--- src/rtl/vga_sync_gen.sv ---
// -----------------------------------------------------------------------------
// vga_sync_gen
//   VGA raster timing generator for the 25 MHz pixel clock domain. A stage-0
//   pair of counters walks the raster; a stage-1 register bank presents the
//   pixel coordinates, video_on and the line/frame strobes to the colour
//   renderer. Sync pulses are registered in stage 1 and then delayed by
//   PIPE_DELAY further cycles, so that they line up with the renderer's
//   registered colour outputs.
//
// Ports
//   clk_0        in   1  pixel clock (single clock domain)
//   rst          in   1  asynchronous, active-low reset
//   enable       in   1  advance one pixel per clock when 1, hold when 0
//   pixel_x      out 10  horizontal position, 0..H_TOTAL-1
//   pixel_y      out 10  vertical position, 0..V_TOTAL-1
//   video_on     out  1  inside the visible area
//   hsync        out  1  horizontal sync, active level SYNC_POL
//   vsync        out  1  vertical sync, active level SYNC_POL
//   line_start   out  1  one-cycle strobe on the first pixel of a line
//   frame_start  out  1  one-cycle strobe on the first pixel of a frame
//   frame_count  out  8  completed-frame counter (wraps 255 -> 0)
// -----------------------------------------------------------------------------
module vga_sync_gen #(
  parameter int   H_VIDEO    = 640,
  parameter int   H_FRONT    = 16,
  parameter int   H_SYNC     = 96,
  parameter int   H_BACK     = 48,
  parameter int   V_VIDEO    = 480,
  parameter int   V_FRONT    = 10,
  parameter int   V_SYNC     = 2,
  parameter int   V_BACK     = 33,
  parameter logic SYNC_POL   = 1'b0,
  parameter int   PIPE_DELAY = 1
) (
  input  logic       clk_0,
  input  logic       rst,
  input  logic       enable,
  output logic [9:0] pixel_x,
  output logic [9:0] pixel_y,
  output logic       video_on,
  output logic       hsync,
  output logic       vsync,
  output logic       line_start,
  output logic       frame_start,
  output logic [7:0] frame_count
);

  localparam int H_TOTAL = H_VIDEO + H_FRONT + H_SYNC + H_BACK;
  localparam int V_TOTAL = V_VIDEO + V_FRONT + V_SYNC + V_BACK;

  // Raster totals must fit the 10-bit counters; the delay line is 0..4 deep.
  if ((H_TOTAL > 1024) || (V_TOTAL > 1024)) begin : g_total_check
    $error("vga_sync_gen: H_TOTAL and V_TOTAL must not exceed 1024");
  end
  if ((PIPE_DELAY < 0) || (PIPE_DELAY > 4)) begin : g_delay_check
    $error("vga_sync_gen: PIPE_DELAY must be in 0..4");
  end

  localparam logic [9:0]  H_LAST     = 10'(H_TOTAL - 1);
  localparam logic [9:0]  V_LAST     = 10'(V_TOTAL - 1);
  // Bounds are kept 11 bits wide so a full 1024-pixel value still compares.
  localparam logic [10:0] H_VIDEO_L  = 11'(H_VIDEO);
  localparam logic [10:0] V_VIDEO_L  = 11'(V_VIDEO);
  localparam logic [10:0] HS_FIRST_L = 11'(H_VIDEO + H_FRONT);
  localparam logic [10:0] HS_LAST_L  = 11'(H_VIDEO + H_FRONT + H_SYNC - 1);
  localparam logic [10:0] VS_FIRST_L = 11'(V_VIDEO + V_FRONT);
  localparam logic [10:0] VS_LAST_L  = 11'(V_VIDEO + V_FRONT + V_SYNC - 1);

  // Stage 0 state
  logic [9:0] h_cnt_r;
  logic [9:0] v_cnt_r;
  logic [7:0] frame_count_r;

  // Stage 0 decode
  logic [10:0] h_ext_s;
  logic [10:0] v_ext_s;
  logic        h_last_s;
  logic        v_last_s;
  logic        hs_active_s;
  logic        vs_active_s;
  logic        hs_raw_s;
  logic        vs_raw_s;

  // Stage 1 registers
  logic [9:0] pixel_x_r;
  logic [9:0] pixel_y_r;
  logic       video_on_r;
  logic       line_start_r;
  logic       frame_start_r;
  logic       hs1_r;
  logic       vs1_r;

  assign h_ext_s     = {1'b0, h_cnt_r};
  assign v_ext_s     = {1'b0, v_cnt_r};
  assign h_last_s    = (h_cnt_r == H_LAST);
  assign v_last_s    = (v_cnt_r == V_LAST);
  assign hs_active_s = (h_ext_s >= HS_FIRST_L) && (h_ext_s <= HS_LAST_L);
  assign vs_active_s = (v_ext_s >= VS_FIRST_L) && (v_ext_s <= VS_LAST_L);
  assign hs_raw_s    = hs_active_s ? SYNC_POL : ~SYNC_POL;
  assign vs_raw_s    = vs_active_s ? SYNC_POL : ~SYNC_POL;

  // Stage 0: raster counters and completed-frame counter, advanced by enable.
  always_ff @(posedge clk_0 or negedge rst) begin
    if (!rst) begin
      h_cnt_r       <= 10'd0;
      v_cnt_r       <= 10'd0;
      frame_count_r <= 8'd0;
    end else if (enable) begin
      if (h_last_s) begin
        h_cnt_r <= 10'd0;
        if (v_last_s) begin
          v_cnt_r       <= 10'd0;
          frame_count_r <= frame_count_r + 8'd1;
        end else begin
          v_cnt_r <= v_cnt_r + 10'd1;
        end
      end else begin
        h_cnt_r <= h_cnt_r + 10'd1;
      end
    end
  end

  // Stage 1: presentation registers, reloaded from stage 0 every clock.
  // Strobes are qualified by enable so a stall on pixel 0 cannot repeat them.
  always_ff @(posedge clk_0 or negedge rst) begin
    if (!rst) begin
      pixel_x_r     <= 10'd0;
      pixel_y_r     <= 10'd0;
      video_on_r    <= 1'b0;
      line_start_r  <= 1'b0;
      frame_start_r <= 1'b0;
      hs1_r         <= ~SYNC_POL;
      vs1_r         <= ~SYNC_POL;
    end else begin
      pixel_x_r     <= h_cnt_r;
      pixel_y_r     <= v_cnt_r;
      video_on_r    <= (h_ext_s < H_VIDEO_L) && (v_ext_s < V_VIDEO_L);
      line_start_r  <= enable && (h_cnt_r == 10'd0);
      frame_start_r <= enable && (h_cnt_r == 10'd0) && (v_cnt_r == 10'd0);
      hs1_r         <= hs_raw_s;
      vs1_r         <= vs_raw_s;
    end
  end

  if (PIPE_DELAY == 0) begin : g_no_delay
    assign hsync = hs1_r;
    assign vsync = vs1_r;
  end else begin : g_delay
    logic [PIPE_DELAY-1:0] hs_dly_r;
    logic [PIPE_DELAY-1:0] vs_dly_r;

    // Sync alignment shift register; free-running, independent of enable.
    always_ff @(posedge clk_0 or negedge rst) begin
      if (!rst) begin
        hs_dly_r <= {PIPE_DELAY{~SYNC_POL}};
        vs_dly_r <= {PIPE_DELAY{~SYNC_POL}};
      end else begin
        hs_dly_r[0] <= hs1_r;
        vs_dly_r[0] <= vs1_r;
        for (int i = 1; i < PIPE_DELAY; i++) begin
          hs_dly_r[i] <= hs_dly_r[i-1];
          vs_dly_r[i] <= vs_dly_r[i-1];
        end
      end
    end

    assign hsync = hs_dly_r[PIPE_DELAY-1];
    assign vsync = vs_dly_r[PIPE_DELAY-1];
  end

  assign pixel_x     = pixel_x_r;
  assign pixel_y     = pixel_y_r;
  assign video_on    = video_on_r;
  assign line_start  = line_start_r;
  assign frame_start = frame_start_r;
  // frame_count comes from stage 0, so it steps on the edge that presents the
  // last pixel of a frame, one cycle ahead of the next frame_start.
  assign frame_count = frame_count_r;

endmodule

--- config.mk ---
export PLATFORM = asap7
export DESIGN_NAME = vga_sync_gen
export DESIGN_NICKNAME = d
export VERILOG_FILES = /design/src/rtl/vga_sync_gen.sv
export SDC_FILE = /design/constraint.sdc
export NUM_CORES = 1
export LEC_CHECK = 0
export BUFFER_PORTS_ARGS = -buffer_cell BUFx2_ASAP7_75t_R
export CORE_UTILIZATION = 45
export CORNER = TC
export DETAILED_ROUTE_END_ITERATION = 8
export PLACE_DENSITY = 0.69
export SETUP_SLACK_MARGIN = 30.0
export SKIP_CTS_REPAIR_TIMING = 1
export SLEW_MARGIN = 40
export SYNTH_ARGS = -nofsm -noshare
export SYNTH_HDL_FRONTEND = slang
export SYNTH_SLANG_ARGS = --single-unit
--- constraint.sdc ---
# times in ps, capacitances in fF
create_clock -name clk_0 -period 330 [get_ports clk_0]
set_input_delay 33 -clock clk_0 [delete_from_list [all_inputs] [get_ports clk_0]]
set_output_delay 33 -clock clk_0 [all_outputs]
set_load 2 [all_outputs]
--- asap7_excerpts/config.mk ---
# Excerpt of asap7/config.mk
# A value set with ?= is a default, which the design's own settings replace.
export DONT_USE_CELLS          = *x1p*_ASAP7* *xp*_ASAP7*
export DONT_USE_CELLS          += SDF* ICG*
export IO_PLACER_H             ?= M4
export IO_PLACER_V             ?= M5
export MIN_ROUTING_LAYER       ?= M2
export MIN_CLK_ROUTING_LAYER   ?= M4
export MAX_ROUTING_LAYER       ?= M7
--- asap7_excerpts/tech.lef ---
# Excerpt of asap7/lef/asap7_tech_1x_201209.lef
LAYER M2
  TYPE ROUTING ;
  DIRECTION HORIZONTAL ;
  WIDTH 0.018 ;
  PITCH 0.045 0.036 ;
END M2
LAYER M3
  TYPE ROUTING ;
  DIRECTION VERTICAL ;
  PITCH 0.036 ;
  WIDTH 0.018 ;
END M3
LAYER M4
  TYPE ROUTING ;
  DIRECTION HORIZONTAL ;
  PITCH 0.048 ;
  WIDTH 0.024 ;
END M4
LAYER M5
  TYPE ROUTING ;
  DIRECTION VERTICAL ;
  PITCH 0.048 ;
  WIDTH 0.024 ;
END M5
LAYER M6
  TYPE ROUTING ;
  DIRECTION HORIZONTAL ;
  PITCH 0.064 ;
  WIDTH 0.032 ;
END M6
LAYER M7
  TYPE ROUTING ;
  DIRECTION VERTICAL ;
  PITCH 0.064 ;
  WIDTH 0.032 ;
  TYPE ROUTING ;
  DIRECTION VERTICAL ;
END M7
# Excerpt of asap7/lef/asap7sc7p5t_28_R_1x_220121a.lef
SITE asap7sc7p5t
  CLASS CORE ;
  SIZE 0.054 BY 0.270 ;
END asap7sc7p5t
--- asap7_excerpts/setRC.tcl ---
# Excerpt of asap7/setRC.tcl
# Resistance in kohm and capacitance in fF, per um of wire. Final timing uses extracted values instead.
set_layer_rc -layer M2 -resistance 4.62311E-02 -capacitance 1.84542E-01
set_layer_rc -layer M3 -resistance 3.63251E-02 -capacitance 1.53955E-01
set_layer_rc -layer M4 -resistance 2.03083E-02 -capacitance 1.89434E-01
set_layer_rc -layer M5 -resistance 1.93005E-02 -capacitance 1.71593E-01
set_layer_rc -layer M6 -resistance 1.18619E-02 -capacitance 1.76146E-01
set_layer_rc -layer M7 -resistance 1.25311E-02 -capacitance 1.47030E-01
set_wire_rc -signal -resistance 3.23151E-02 -capacitance 1.73323E-01
set_wire_rc -clock -resistance 5.13971E-02 -capacitance 1.44549E-01
--- asap7_excerpts/cells.lib ---
/* Parts of the Liberty data used for synthesis and timing (excerpt, values as in the source).
   Cells: for some kinds of gate, the type with the most total area after synthesis of the first
   run. Some cells of the worst setup path after synthesis of the first run are included. Delay
   tables are given for some arcs of that path. The other tables are samples, cut to their first
   index points. All files have the units and conditions of the first. Other cells, attributes and
   tables are omitted. */
/* asap7/lib/NLDM/asap7sc7p5t_INVBUF_RVT_TT_nldm_220122.lib.gz */
library (asap7sc7p5t_INVBUF_RVT_TT_nldm_211120) {
  delay_model : table_lookup;
  capacitive_load_unit (1,ff);
  leakage_power_unit : "1pW";
  time_unit : "1ps";
  voltage_unit : "1V";
  nom_temperature : 25;
  nom_voltage : 0.7;
  operating_conditions (PVT_0P7V_25C) {
    process : 1;
    temperature : 25;
    voltage : 0.7;
  }
  power_lut_template (power_template_7x7_x1) {
    variable_1 : input_transition_time;
    variable_2 : total_output_net_capacitance;
  }
  cell (INVx1_ASAP7_75t_R) {
    area : 0.04374;
    leakage_power () {
      value : 51.1588;
    }
    pin (Y) {
      direction : output;
      function : "!A";
      internal_power () {
        related_pin : "A";
        rise_power (power_template_7x7_x1) {
          index_1 ("5, 10, 20");
          index_2 ("0.72, 1.44");
          values ( \
            "0.121576, 0.124757", \
            "0.116237, 0.119238", \
            "0.114365, 0.116262" \
          );
        }
      }
    }
    pin (A) {
      direction : input;
      capacitance : 0.619928;
      rise_capacitance : 0.619928;
      fall_capacitance : 0.619647;
    }
  }
}
/* asap7/lib/NLDM/asap7sc7p5t_SEQ_RVT_TT_nldm_220123.lib */
library (asap7sc7p5t_SEQ_RVT_TT_nldm_220123) {
  lu_table_template (delay_template_7x7) {
    variable_1 : input_net_transition;
    variable_2 : total_output_net_capacitance;
  }
  power_lut_template (passive_power_template_7x1) {
    variable_1 : input_transition_time;
  }
  cell (DFFASRHQNx1_ASAP7_75t_R) {
    area : 0.37908;
    leakage_power () {
      value : 288.555;
    }
    pin (QN) {
      direction : output;
      function : "IQN";
      timing () {
        related_pin : "CLK";
        timing_sense : non_unate;
        timing_type : rising_edge;
        cell_fall (delay_template_7x7) {
          index_1 ("5, 10, 20, 40, 80, 160, 320");
          index_2 ("0.72, 1.44, 2.88, 5.76, 11.52, 23.04, 46.08");
          values ( \
            "52.3163, 58.133, 67.2161, 80.6453, 102.26, 141.037, 216.121", \
            "54.0278, 59.8579, 68.9454, 82.3745, 103.994, 142.767, 217.848", \
            "57.3852, 63.2169, 72.3062, 85.7377, 107.359, 146.133, 221.215", \
            "63.0432, 68.8819, 77.9739, 91.4094, 113.046, 151.79, 226.828", \
            "71.2421, 77.1001, 86.1947, 99.6339, 121.274, 160.028, 235.072", \
            "82.509, 88.3227, 97.4044, 110.844, 132.466, 171.227, 246.26", \
            "97.6352, 103.419, 112.47, 125.896, 147.549, 186.348, 261.403" \
          );
        }
      }
    }
    pin (CLK) {
      direction : input;
      capacitance : 0.462899;
      rise_capacitance : 0.462899;
      fall_capacitance : 0.461096;
      internal_power () {
        when : "(!D * !RESETN * !SETN * !QN)";
        rise_power (passive_power_template_7x1) {
          index_1 ("5, 10");
          values ( \
            "0.267014, 0.264108" \
          );
        }
      }
    }
    pin (D) {
      direction : input;
      capacitance : 0.561679;
      rise_capacitance : 0.561679;
      fall_capacitance : 0.558755;
    }
    pin (RESETN) {
      direction : input;
      capacitance : 0.73979;
      rise_capacitance : 0.73979;
      fall_capacitance : 0.737324;
    }
    pin (SETN) {
      direction : input;
      capacitance : 1.07945;
      rise_capacitance : 1.07724;
      fall_capacitance : 1.07945;
    }
    ff (IQN,IQNN) {
      clear : "!SETN";
      clocked_on : "CLK";
      next_state : "!D";
      preset : "!RESETN";
    }
  }
}
/* asap7/lib/NLDM/asap7sc7p5t_SIMPLE_RVT_TT_nldm_211120.lib.gz */
library (asap7sc7p5t_SIMPLE_RVT_TT_nldm_211120) {
  lu_table_template (delay_template_7x7_x1) {
    variable_1 : input_net_transition;
    variable_2 : total_output_net_capacitance;
  }
  cell (OR3x1_ASAP7_75t_R) {
    area : 0.08748;
    leakage_power () {
      value : 98.7865;
    }
    pin (Y) {
      direction : output;
      function : "(A) + (B) + (C)";
    }
    pin (A) {
      direction : input;
      capacitance : 0.591509;
      rise_capacitance : 0.591509;
      fall_capacitance : 0.589412;
    }
    pin (B) {
      direction : input;
      capacitance : 0.553062;
      rise_capacitance : 0.541743;
      fall_capacitance : 0.553062;
    }
    pin (C) {
      direction : input;
      capacitance : 0.553348;
      rise_capacitance : 0.540973;
      fall_capacitance : 0.553348;
    }
  }
  cell (OR4x2_ASAP7_75t_R) {
    area : 0.11664;
    pin (Y) {
      direction : output;
      function : "(A) + (B) + (C) + (D)";
      timing () {
        related_pin : "D";
        timing_sense : positive_unate;
        timing_type : combinational;
        cell_fall (delay_template_7x7_x1) {
          index_1 ("5, 10, 20, 40, 80, 160, 320");
          index_2 ("1.44, 2.88, 5.76, 11.52, 23.04, 46.08, 92.16");
          values ( \
            "45.4296, 50.1401, 57.5439, 69.523, 90.2096, 128.554, 203.711", \
            "46.4845, 51.2015, 58.6112, 70.5957, 91.2721, 129.644, 204.758", \
            "48.3462, 53.0483, 60.4721, 72.4576, 93.1224, 131.505, 206.642", \
            "51.7087, 56.423, 63.8221, 75.8434, 96.5163, 134.886, 210.027", \
            "57.3003, 62.1038, 69.6292, 81.6375, 102.422, 140.747, 215.881", \
            "65.2709, 70.2597, 78.069, 90.4628, 111.522, 150.211, 225.392", \
            "78.0544, 83.3712, 91.613, 104.494, 126.104, 165.046, 240.467" \
          );
        }
      }
    }
    pin (A) {
      direction : input;
      capacitance : 0.594252;
      rise_capacitance : 0.594252;
      fall_capacitance : 0.593237;
    }
    pin (B) {
      direction : input;
      capacitance : 0.551577;
      rise_capacitance : 0.539858;
      fall_capacitance : 0.551577;
    }
    pin (C) {
      direction : input;
      capacitance : 0.548324;
      rise_capacitance : 0.536945;
      fall_capacitance : 0.548324;
    }
    pin (D) {
      direction : input;
      capacitance : 0.565738;
      rise_capacitance : 0.553435;
      fall_capacitance : 0.565738;
    }
  }
  cell (XNOR2x2_ASAP7_75t_R) {
    area : 0.16038;
    leakage_power () {
      value : 236.537;
    }
    pin (Y) {
      direction : output;
      function : "(A * B) + (!A * !B)";
    }
    pin (A) {
      direction : input;
      capacitance : 0.972655;
      rise_capacitance : 0.968393;
      fall_capacitance : 0.972655;
    }
    pin (B) {
      direction : input;
      capacitance : 0.940348;
      rise_capacitance : 0.940348;
      fall_capacitance : 0.83577;
    }
  }
}
# Cells and area after synthesis of the first run, for the excerpt's cell types

Cells by type:

| cell                          | number | area of all instances (µm²) |
|---|---|---|
| DFFASRHQNx1                   | 55     | 20.849 |
| INVx1                         | 55     | 2.406 |
| XNOR2x2                       | 15     | 2.406 |
| OR3x1                         | 12     | 1.050 |
| OR4x2                         | 1      | 0.117 |
| types not in the excerpt (21) | 65     | 6.430 |
| total                         | 203    | 33.257 |

# Cell delays on the worst setup path before layout of the first run

OpenSTA, ideal clock, no wires.

Path type: register to register
Launch clock arrival: 0.0 ps

Arc by arc:

| cell        | pins      | edge in and out | slew at the input (ps) | fanout | load capacitance (fF) | cell delay (ps) |
|---|---|---|---|---|---|---|
| DFFASRHQNx1 | CLK to QN | rise to fall    | 0.0                    | 6      | 3.31                  | 67.5 |
| OR3x1       | A to Y    | fall to fall    | 40.9                   | 1      | 0.57                  | 34.5 |
| OR4x2       | D to Y    | fall to fall    | 11.7                   | 9      | 4.86                  | 56.6 |
| OR5x1       | D to Y    | fall to fall    | 29.6                   | 3      | 2.31                  | 58.5 |
| BUFx6f      | A to Y    | fall to fall    | 27.7                   | 10     | 8.03                  | 27.3 |
| OR4x1       | C to Y    | fall to fall    | 14.3                   | 1      | 0.96                  | 39.3 |
| AOI21x1     | A2 to Y   | fall to rise    | 16.2                   | 1      | 0.56                  | 12.5 |

Arrival: 296.2 ps
Required time: 303.9 ps
Slack: 7.7 ps

==> results of run 1 <==
## final cells by class
cell class              count  area share
tie cells                  55      0.0566
well taps                  62      0.0425
inverters                  58      0.0607
repair buffers             56       0.104
flip-flops and latches     55       0.491
clock buffers               6      0.0134
multi-input cells          88       0.228
clock inverters             2     0.00412
## kinds of logic after synthesis
group	synth area share
other cells	0.00132
simple gates	0.159
compound gates	0.0513
buf+inv	0.0842
xor+xnor	0.0776
flops	0.627
## stage by stage
stage          area (um2)  hold WS [ps]   util
4_1_cts              42.0         -4.77  0.589
5_1_grt              42.5          8.90  0.595
6_report             42.5          7.79  0.595
2_1_floorplan        35.6          6.33      -
3_3_place_gp         41.3          46.9  0.578
3_5_place_dp         41.3          47.1  0.578
## cells in the mapped netlist (all sizes together)
| master | n |
|---|---|
| AND3 | 8 |
| NOR3 | 1 |
| AND5 | 2 |
| AO21 | 7 |
| NOR2 | 4 |
| AND2 | 6 |
| AND4 | 2 |
| OR4 | 10 |
| OR5 | 5 |
| TIEHI | 1 |
| AOI21 | 2 |
| BUF | 2 |
| OR3 | 12 |
| OAI21 | 5 |
| DFFASRHQN | 55 |
| XNOR2 | 16 |
| OR2 | 3 |
| INV | 58 |
| NAND2 | 2 |
| AO221 | 1 |
| OA211 | 1 |
## registers in the layout, summed over array words and instances (netlist names)
name	cells
v_cnt_r	10
frame_start	1
pixel_x	10
video_on	1
vsync	1
h_cnt_r	10
pixel_y	10
hs1_r	1
hsync	1
frame_count	8
vs1_r	1
line_start	1
## how the worst max path moves through the flow
| stage | end | depth (start not counted) | slack (ps) | startpoint |
|---|---|---|---|---|
| after floorplan | frame_count[5] | 6 | 15 | h_cnt_r[2] |
| final | frame_count[4] | 5 | 26 | h_cnt_r[3] |
| after global placement | frame_count[4] | 5 | 17 | h_cnt_r[4] |
| after global routing | frame_count[4] | 5 | 20 | h_cnt_r[3] |
| after CTS | frame_count[4] | 5 | 2 | h_cnt_r[4] |
| after detailed placement | frame_count[4] | 5 | 11 | h_cnt_r[4] |
## layer usage
| metal | wire length (um) | GRT usage | up-vias |
|---|---|---|---|
| M2 | 192 | 0.127 | 1145 |
| M4 | 51 | 0.0232 | 22 |
| M6 | 0 | 0 | 0 |
| M1 | - | - | 811 |
| M3 | 256 | 0.121 | 109 |
| M5 | 18 | 0.0208 | 0 |
| M7 | 0 | 0 | - |
## where the power goes
part | leakage, nW | switching [mW] | internal [mW]
clock | 0.853 | 0.0625 | 0.0314
combinational | 15.6 | 0.0717 | 0.0683
sequential | 9.60 | 0.0176 | 0.203
## worst max-delay path, delay by kind of cell (launching register included)
kind,cells,cell delay (ps)
xor+xnor,1,31
flops,1,70
simple gates,4,188
## cell usage in the layout, fill, tap and decap left out, types with 3 or more instances in the layout
cell / Yosys / layout
AND2x2: 6 / 6
AND3x1: 8 / 8
AO21x1: 6 / 6
BUFx2: 1 / 42
BUFx3: 0 / 18
DFFASRHQNx1: 55 / 55
INVx1: 55 / 55
INVx2: 3 / 3
NOR2x1: 4 / 4
OAI21x1: 5 / 5
OR2x2: 3 / 3
OR3x1: 12 / 12
OR4x1: 9 / 9
OR5x1: 5 / 5
TIEHIx1: 1 / 55
XNOR2x2: 15 / 15
==> impl_metrics.py, run 1 <==
metrics = {
    "routing": {
        "ant_nets": 0,
        "drc": 0,
        "via_count": 2087,
        "wl_um": 518,
        "wl_per_cell_um": 1.36,
        "dr.pass1.iters": 3,
        "first_iter_violations": 37,
        "via_per_inst": 5.46,
    },
    "place": {
        "dpl.cell_count": 369,
        "numPortBuffers": 35,
        "place_hpwl_um": 391,
        "dp_slack_ps": 10.6,
        "gp_congestion": 0.533,
    },
    "timing": {
        "finalSetupViolCount": 0,
        "final.setup.tns_ps": 0,
        "slew_viol_final": 0,
        "max_freq_ghz": 3.29,
        "worstMarginPinSlew_ps": 154,
        "clock_skew_ps": 6.36,
        "rsz0062_at_grt": "true",
        "timing.final.crit_share": 0.922,
        "timing.final.ws_setup_ps": 25.7,
        "relSlewSlack": 0.517,
        "finalHoldViolCount": 0,
        "fin_crit_ps": 304,
    },
    "clocking": {
        "clkSinkCount": 55,
        "clk_path_buf_depth": 2,
        "clkTransAtPathRegs_ps": 49,
        "cts_tree": "built",
        "cts_htree_levels": 2,
        "root_buffer": "BUFx2",
        "insertion_delay_ps": 60,
        "cts_buffers": 5,
    },
    "layout": {
        "antennaDiodeCount": 0,
        "multiInputGateArea_um2": 9.70,
        "layout-drive-gt1-share": 0.297,
        "syn2layout_area_growth_pct": 27.8,
        "regArea_um2": 20.8,
        "finalNonFillerCells": 382,
        "fin_nets": 322,
        "fill_cells": 399,
    },
    "grt": {
        "grt_pass1_wl_um": 863,
        "grt_pass1_vias": 1956,
        "grt_usage": 0.0594,
        "grt-ovfl-total": 0,
        "grt_max_degree": 36,
    },
    "logic_synthesis": {
        "synth_cells": 203,
        "synth_top_cell_by_area": "DFFASRHQNx1",
        "syn-mean-instance-area_um2": 0.164,
        "ys_ff_latch": 55,
        "synth.distinct_cells": 26,
        "synth_area_leaders": "DFFASRHQNx1, INVx1, XNOR2x2, OR3x1, OR4x1",
        "netlist_area_um2": 33.3,
        "synth_warnings": 1,
        "yosysSeqAreaShare": 0.627,
        "synth_top_area_frac": 0.627,
    },
    "power_and_ir_drop": {
        "p_per_area_mw_per_mm2": 10700,
        "vdd_drop_max_mv": 3.21,
        "finalPower_mw": 0.455,
        "power.leakage_nw": 26.1,
    },
    "worst_setup_path": {
        "path_class": "reg2reg",
        "cpPeakStageDelay_ps": 70,
        "r2r-end": "frame_count[4]",
        "cp-end-kind": "register",
        "rrSetupSlack_ps": 26,
        "critical_path_required_ps": 375,
        "slowest_stage": "DFFASRHQNx1",
        "crit_chain": "OR3x1 > OR4x2 > OR5x2 > OR3x1 > XNOR2x2",
        "crit_path_frequent_cell": "OR3x1",
        "start_kind": "register",
        "rr_startpoint": "h_cnt_r[3]",
        "rr_worst_depth": 5,
        "crit_fanout": 6,
        "crit_arrival_ps": 350,
    },
    "floorplanning": {
        "die_width_um": 10.6,
        "start_util": 0.466,
        "coreArea_um2": 71.4,
        "pin_count": 36,
        "fp.dieArea_um2": 112,
        "num_rows": 31,
        "chipHeight_um": 10.6,
    },
    "worst_hold_path": {
        "hp-class": "in2async",
    },
    "flow_run": {
        "cap_viol_max_count": 0,
    },
    "status": {
        "status": "complete, no violations",
    },
}
Note: power is estimated with default switching activity, not from simulation.
==> run 2: changes to the inputs <==
--- a/config.mk
+++ b/config.mk
@@ -6,10 +6,12 @@
 export NUM_CORES = 1
 export LEC_CHECK = 0
 export BUFFER_PORTS_ARGS = -buffer_cell BUFx2_ASAP7_75t_R
-export CORE_UTILIZATION = 45
+export CELL_PAD_IN_SITES_DETAIL_PLACEMENT = 1
+export CELL_PAD_IN_SITES_GLOBAL_PLACEMENT = 2
+export CORE_UTILIZATION = 36
 export CORNER = TC
 export DETAILED_ROUTE_END_ITERATION = 8
-export PLACE_DENSITY = 0.69
+export PLACE_DENSITY_LB_ADDON = 0.1
 export SETUP_SLACK_MARGIN = 30.0
 export SKIP_CTS_REPAIR_TIMING = 1
 export SLEW_MARGIN = 40
==> run 2 against run 1 <==
Register-to-register slack lost 15 ps. Total power grew 1.1%. Die area grew 20%. Via count grew 0.96%. Clock power grew 0.4%. Clock-buffer cell count is the same. Cell count grew 4.5%. Critical path depth grew 1. Non-clock buffer count grew 10. Worst setup slack lost 15 ps. Design area grew 2.3%. Critical path type unchanged. Critical endpoint is now v_cnt_r[8].
==> impl_metrics.py, run 2 (same netlist as run 1, synthesis figures left out) <==
metrics = {
    "status": {
        "status": "complete, no violations",
    },
    "routing": {
        "first_iter_violations": 53,
        "wl_per_cell_um": 1.39,
        "wl_m4_um": 27,
        "via_count": 2107,
        "dr.pass1.iters": 2,
        "wl_m3_um": 270,
        "via_per_inst": 5.28,
        "drc": 0,
        "ant_nets": 0,
        "drt-m2-wl_um": 239,
        "wl_um": 553,
    },
    "power_and_ir_drop": {
        "pwr-share-comb": 0.318,
        "p_per_area_mw_per_mm2": 10600,
        "p_sw_mw": 0.154,
        "p_seq_frac": 0.477,
        "vdd_drop_max_mv": 2.74,
        "intPower_mw": 0.306,
        "power.leakage_nw": 27.8,
        "swShare": 0.334,
        "pwr-share-clk": 0.205,
    },
    "layout": {
        "syn2layout_area_growth_pct": 30.7,
        "fin_nets": 331,
        "regArea_um2": 20.8,
        "antennaDiodeCount": 0,
        "utilization": 0.481,
        "layout-drive-gt1-share": 0.322,
        "layout_common_cells": "INVx1, DFFASRHQNx1, TIEHIx1",
        "multiInputGateArea_um2": 9.59,
        "fill_cells": 607,
    },
    "timing": {
        "finalSetupViolCount": 0,
        "rsz0062_at_grt": "true",
        "fin_crit_ps": 319,
        "hold_ws_ps": 13.1,
        "timing.final.crit_share": 0.968,
        "finalHoldViolCount": 0,
        "max_freq_ghz": 3.13,
        "relSlewSlack": 0.598,
        "final.setup.tns_ps": 0,
        "slew_viol_final": 0,
        "clock_skew_ps": 6.84,
        "worstMarginPinSlew_ps": 129,
    },
    "clocking": {
        "clkTransAtPathRegs_ps": 49,
        "cts_tree": "built",
        "cts_buffers": 5,
        "clkSinkCount": 55,
        "insertion_delay_ps": 59,
        "cts_htree_levels": 2,
        "root_buffer": "BUFx2",
        "clk_path_buf_depth": 2,
    },
    "grt": {
        "grt_max_degree": 30,
        "grt_usage": 0.0525,
        "grt_pass1_vias": 2038,
        "grt_pass1_wl_um": 927,
        "grt-ovfl-total": 0,
    },
    "worst_hold_path": {
        "hp-class": "in2reg",
        "holdCritStartpoint": "enable",
        "holdPathStages": 3,
        "min_to": "h_cnt_r[0]",
    },
    "floorplanning": {
        "die_width_um": 11.6,
        "fp.dieArea_um2": 135,
        "pin_count": 36,
        "coreArea_um2": 90.3,
        "start_util": 0.368,
        "num_rows": 35,
        "chipHeight_um": 11.6,
    },
    "place": {
        "numPortBuffers": 35,
        "gp_congestion": 0.527,
        "place_hpwl_um": 427,
    },
    "worst_setup_path": {
        "critical_path_required_ps": 375,
        "r2r-end": "v_cnt_r[8]",
        "rr_startpoint": "h_cnt_r[3]",
        "crit_start": "h_cnt_r[3]",
        "start_kind": "register",
        "rrSetupSlack_ps": 11,
        "path_class": "reg2reg",
        "crit_arrival_ps": 365,
        "crit_fanout": 6,
        "cp-end-kind": "register",
        "rr_worst_depth": 6,
    },
    "flow_run": {
        "cap_viol_max_count": 0,
    },
}
## run 2: metrics by stage
stage,cell area (um2),power (mW),setup WS (ps),cells
after floorplan,35.6,0.313,14.7,257
after global placement,41.7,0.369,11.7,379
after detailed placement,41.7,0.371,4.51,379
after CTS,42.4,0.463,-4.80,387
after global routing,43.5,0.480,5.28,399
final,43.5,0.460,10.5,399
## run 2: layout make-up
type / count / share of cell area
Inverter: 58 / 0.0594
Clock inverter: 2 / 0.00402
Clock buffer: 6 / 0.0131
Sequential cell: 55 / 0.480
Tie cell: 55 / 0.0553
Timing Repair Buffer: 66 / 0.121
Multi-Input combinational cell: 87 / 0.221
Tap cell: 70 / 0.0469
## run 2: metal layers
| metal | global-route usage | vias up | share of wire |
|---|---|---|---|
| M7 | 0 | - | 0 |
| M6 | 0 | 0 | 0 |
| M5 | 0.0165 | 0 | 0.027 |
| M4 | 0.0186 | 21 | 0.049 |
| M3 | 0.104 | 61 | 0.49 |
| M2 | 0.119 | 1200 | 0.43 |
| M1 | - | 825 | - |
## run 2: worst max-delay path, stage by stage (launching register included)
cell	delay, ps
DFFASRHQNx1	71
OR3x1	33
OR4x2	55
BUFx3	24
OR4x2	53
OR4x1	38
XNOR2x2	30
## run 2: how the worst max path moves through the flow
stage	endpoint	slack, ps	cells past startpoint
2_1_floorplan	frame_count[5]	15	6
3_3_place_gp	frame_count[4]	12	5
3_5_place_dp	frame_count[4]	5	5
4_1_cts	frame_count[4]	-5	5
5_1_grt	frame_count[6]	5	6
6_report	v_cnt_r[8]	11	6
## run 2: power by group through the flow
stage | Sequential (mW) | Clock, mW | Combinational [mW]
4_1_cts | 0.220 | 0.0978 | 0.145
6_report | 0.219 | 0.0943 | 0.146
3_3_place_gp | 0.225 | 0 | 0.144
5_1_grt | 0.222 | 0.103 | 0.156
3_5_place_dp | 0.226 | 0 | 0.145
2_1_floorplan | 0.236 | 0 | 0.0777
==> run 3: changes to the inputs <==
--- a/config.mk
+++ b/config.mk
@@ -8,6 +8,7 @@
 export BUFFER_PORTS_ARGS = -buffer_cell BUFx2_ASAP7_75t_R
 export CELL_PAD_IN_SITES_DETAIL_PLACEMENT = 1
 export CELL_PAD_IN_SITES_GLOBAL_PLACEMENT = 2
+export CORE_ASPECT_RATIO = 0.8
 export CORE_UTILIZATION = 36
 export CORNER = TC
 export DETAILED_ROUTE_END_ITERATION = 8
==> run 3 against run 2 <==
Design area shrank 1.6%. Non-clock buffer count shrank 8. Maximum frequency grew 1.3%. Largest cell class unchanged. Highest routed layer unchanged.
==> impl_metrics.py, run 3 (same netlist as run 1, synthesis figures left out) <==
metrics = {
    "status": {
        "status": "complete, no violations",
    },
    "timing": {
        "fin_crit_ps": 315,
        "finalSetupViolCount": 0,
        "worstMarginPinSlew_ps": 171,
        "hold_ws_ps": 12.0,
        "rsz0062_at_grt": "true",
        "slew_viol_final": 0,
        "final.setup.tns_ps": 0,
        "relSlewSlack": 0.467,
        "max_freq_ghz": 3.17,
        "timing.final.crit_share": 0.956,
        "finalHoldViolCount": 0,
        "clock_skew_ps": 3.72,
    },
    "clocking": {
        "cts_htree_levels": 2,
        "cts_tree": "built",
        "cts_buffers": 5,
        "clkSinkCount": 55,
        "insertion_delay_ps": 58,
        "clk_path_buf_depth": 2,
        "clkTransAtPathRegs_ps": 28,
        "root_buffer": "BUFx4",
    },
    "worst_setup_path": {
        "rr_worst_depth": 6,
        "path_class": "reg2reg",
        "r2r-end": "frame_count[7]",
        "rrSetupSlack_ps": 15,
        "rr_startpoint": "h_cnt_r[4]",
        "critical_path_required_ps": 370,
        "cp-end-kind": "register",
        "crit_arrival_ps": 355,
        "crit_fanout": 6,
        "start_kind": "register",
    },
    "layout": {
        "finalNonFillerCells": 382,
        "layout_common_cells": "INVx1, DFFASRHQNx1, TIEHIx1",
        "fin_nets": 323,
        "layout-drive-gt1-share": 0.300,
        "syn2layout_area_growth_pct": 28.6,
        "antennaDiodeCount": 0,
    },
    "power_and_ir_drop": {
        "swShare": 0.315,
        "finalPower_mw": 0.469,
        "vdd_drop_max_mv": 3.02,
        "power.leakage_nw": 27.0,
        "p_seq_frac": 0.474,
        "pwr-share-comb": 0.296,
        "pwr-share-clk": 0.230,
        "p_sw_mw": 0.148,
        "p_per_area_mw_per_mm2": 11000,
        "intPower_mw": 0.321,
    },
    "routing": {
        "ant_nets": 0,
        "first_iter_violations": 43,
        "drt-m2-wl_um": 251,
        "wl_um": 575,
        "wl_m3_um": 261,
        "wl_per_cell_um": 1.51,
        "dr.pass1.iters": 2,
        "drc": 0,
        "via_per_inst": 5.57,
        "wl_m4_um": 42,
        "via_count": 2129,
    },
    "grt": {
        "grt_pass1_vias": 2064,
        "grt_max_degree": 37,
        "grt-ovfl-total": 0,
        "grt_usage": 0.0556,
        "grt_pass1_wl_um": 982,
    },
    "place": {
        "place_hpwl_um": 432,
        "numPortBuffers": 35,
        "dpl.cell_count": 370,
        "gp_congestion": 0.528,
    },
    "flow_run": {
        "cap_viol_max_count": 0,
    },
    "floorplanning": {
        "start_util": 0.372,
        "die_width_um": 12.7,
        "num_rows": 31,
        "pin_count": 36,
        "fp.dieArea_um2": 135,
        "chipHeight_um": 10.6,
        "coreArea_um2": 89.5,
    },
    "worst_hold_path": {
        "hp-class": "in2async",
    },
}
run 3: changes by cell type in the layout (fill, tap and decap cells not counted), sizes merged:
cell,previous run,this run
BUF,72,65
INV,60,58
run 3: per-stage QoR:
step / area, um2 / setup slack, ps / utilization
2_1_floorplan: 35.6 / 14.7 / -
3_3_place_gp: 41.4 / 15.8 / 0.463
3_5_place_dp: 41.4 / 10.4 / 0.463
4_1_cts: 42.3 / 4.56 / 0.472
6_report: 42.8 / 14.6 / 0.478
5_1_grt: 42.8 / 2.26 / 0.478
run 3: critical path, stage by stage (launching register included):
cell and delay (ps):
DFFASRHQNx1 69, OR3x1 33, OR4x2 52, OR5x2 69, BUFx6f 27, OR3x1 31, XNOR2x1 14
run 3: layout make-up:
cell class / instances / area, um2
tap: 62 / 1.81
timing repair buffer: 58 / 4.65
sequential: 55 / 20.8
clock buffer: 7 / 0.889
tie: 55 / 2.41
inverter: 58 / 2.58
multi-input combinational: 87 / 9.58
fill: 621 / 46.7
run 3: power by group through the flow:
stage | Clock, mW | Sequential (mW) | Combinational, mW
floorplan | 0 | 0.236 | 0.0777
global placement | 0 | 0.227 | 0.138
detailed placement | 0 | 0.228 | 0.139
CTS | 0.111 | 0.223 | 0.139
global route | 0.116 | 0.225 | 0.148
finish | 0.108 | 0.222 | 0.139
run 3: worst max path at each step:
stage | startpoint | end | cells past startpoint
floorplan | h_cnt_r[2] | frame_count[5] | 6
global placement | h_cnt_r[4] | frame_count[4] | 5
detailed placement | h_cnt_r[4] | frame_count[4] | 5
CTS | h_cnt_r[4] | frame_count[4] | 5
global route | h_cnt_r[4] | frame_count[7] | 6
finish | h_cnt_r[4] | frame_count[7] | 6
run 3: layer usage:
metal	vias to the layer above	GRT usage	share of wire
M7	-	0	0
M6	0	0	0
M5	0	0.0155	0.033
M4	20	0.0225	0.073
M3	91	0.101	0.45
M2	1210	0.136	0.44
M1	808	-	-
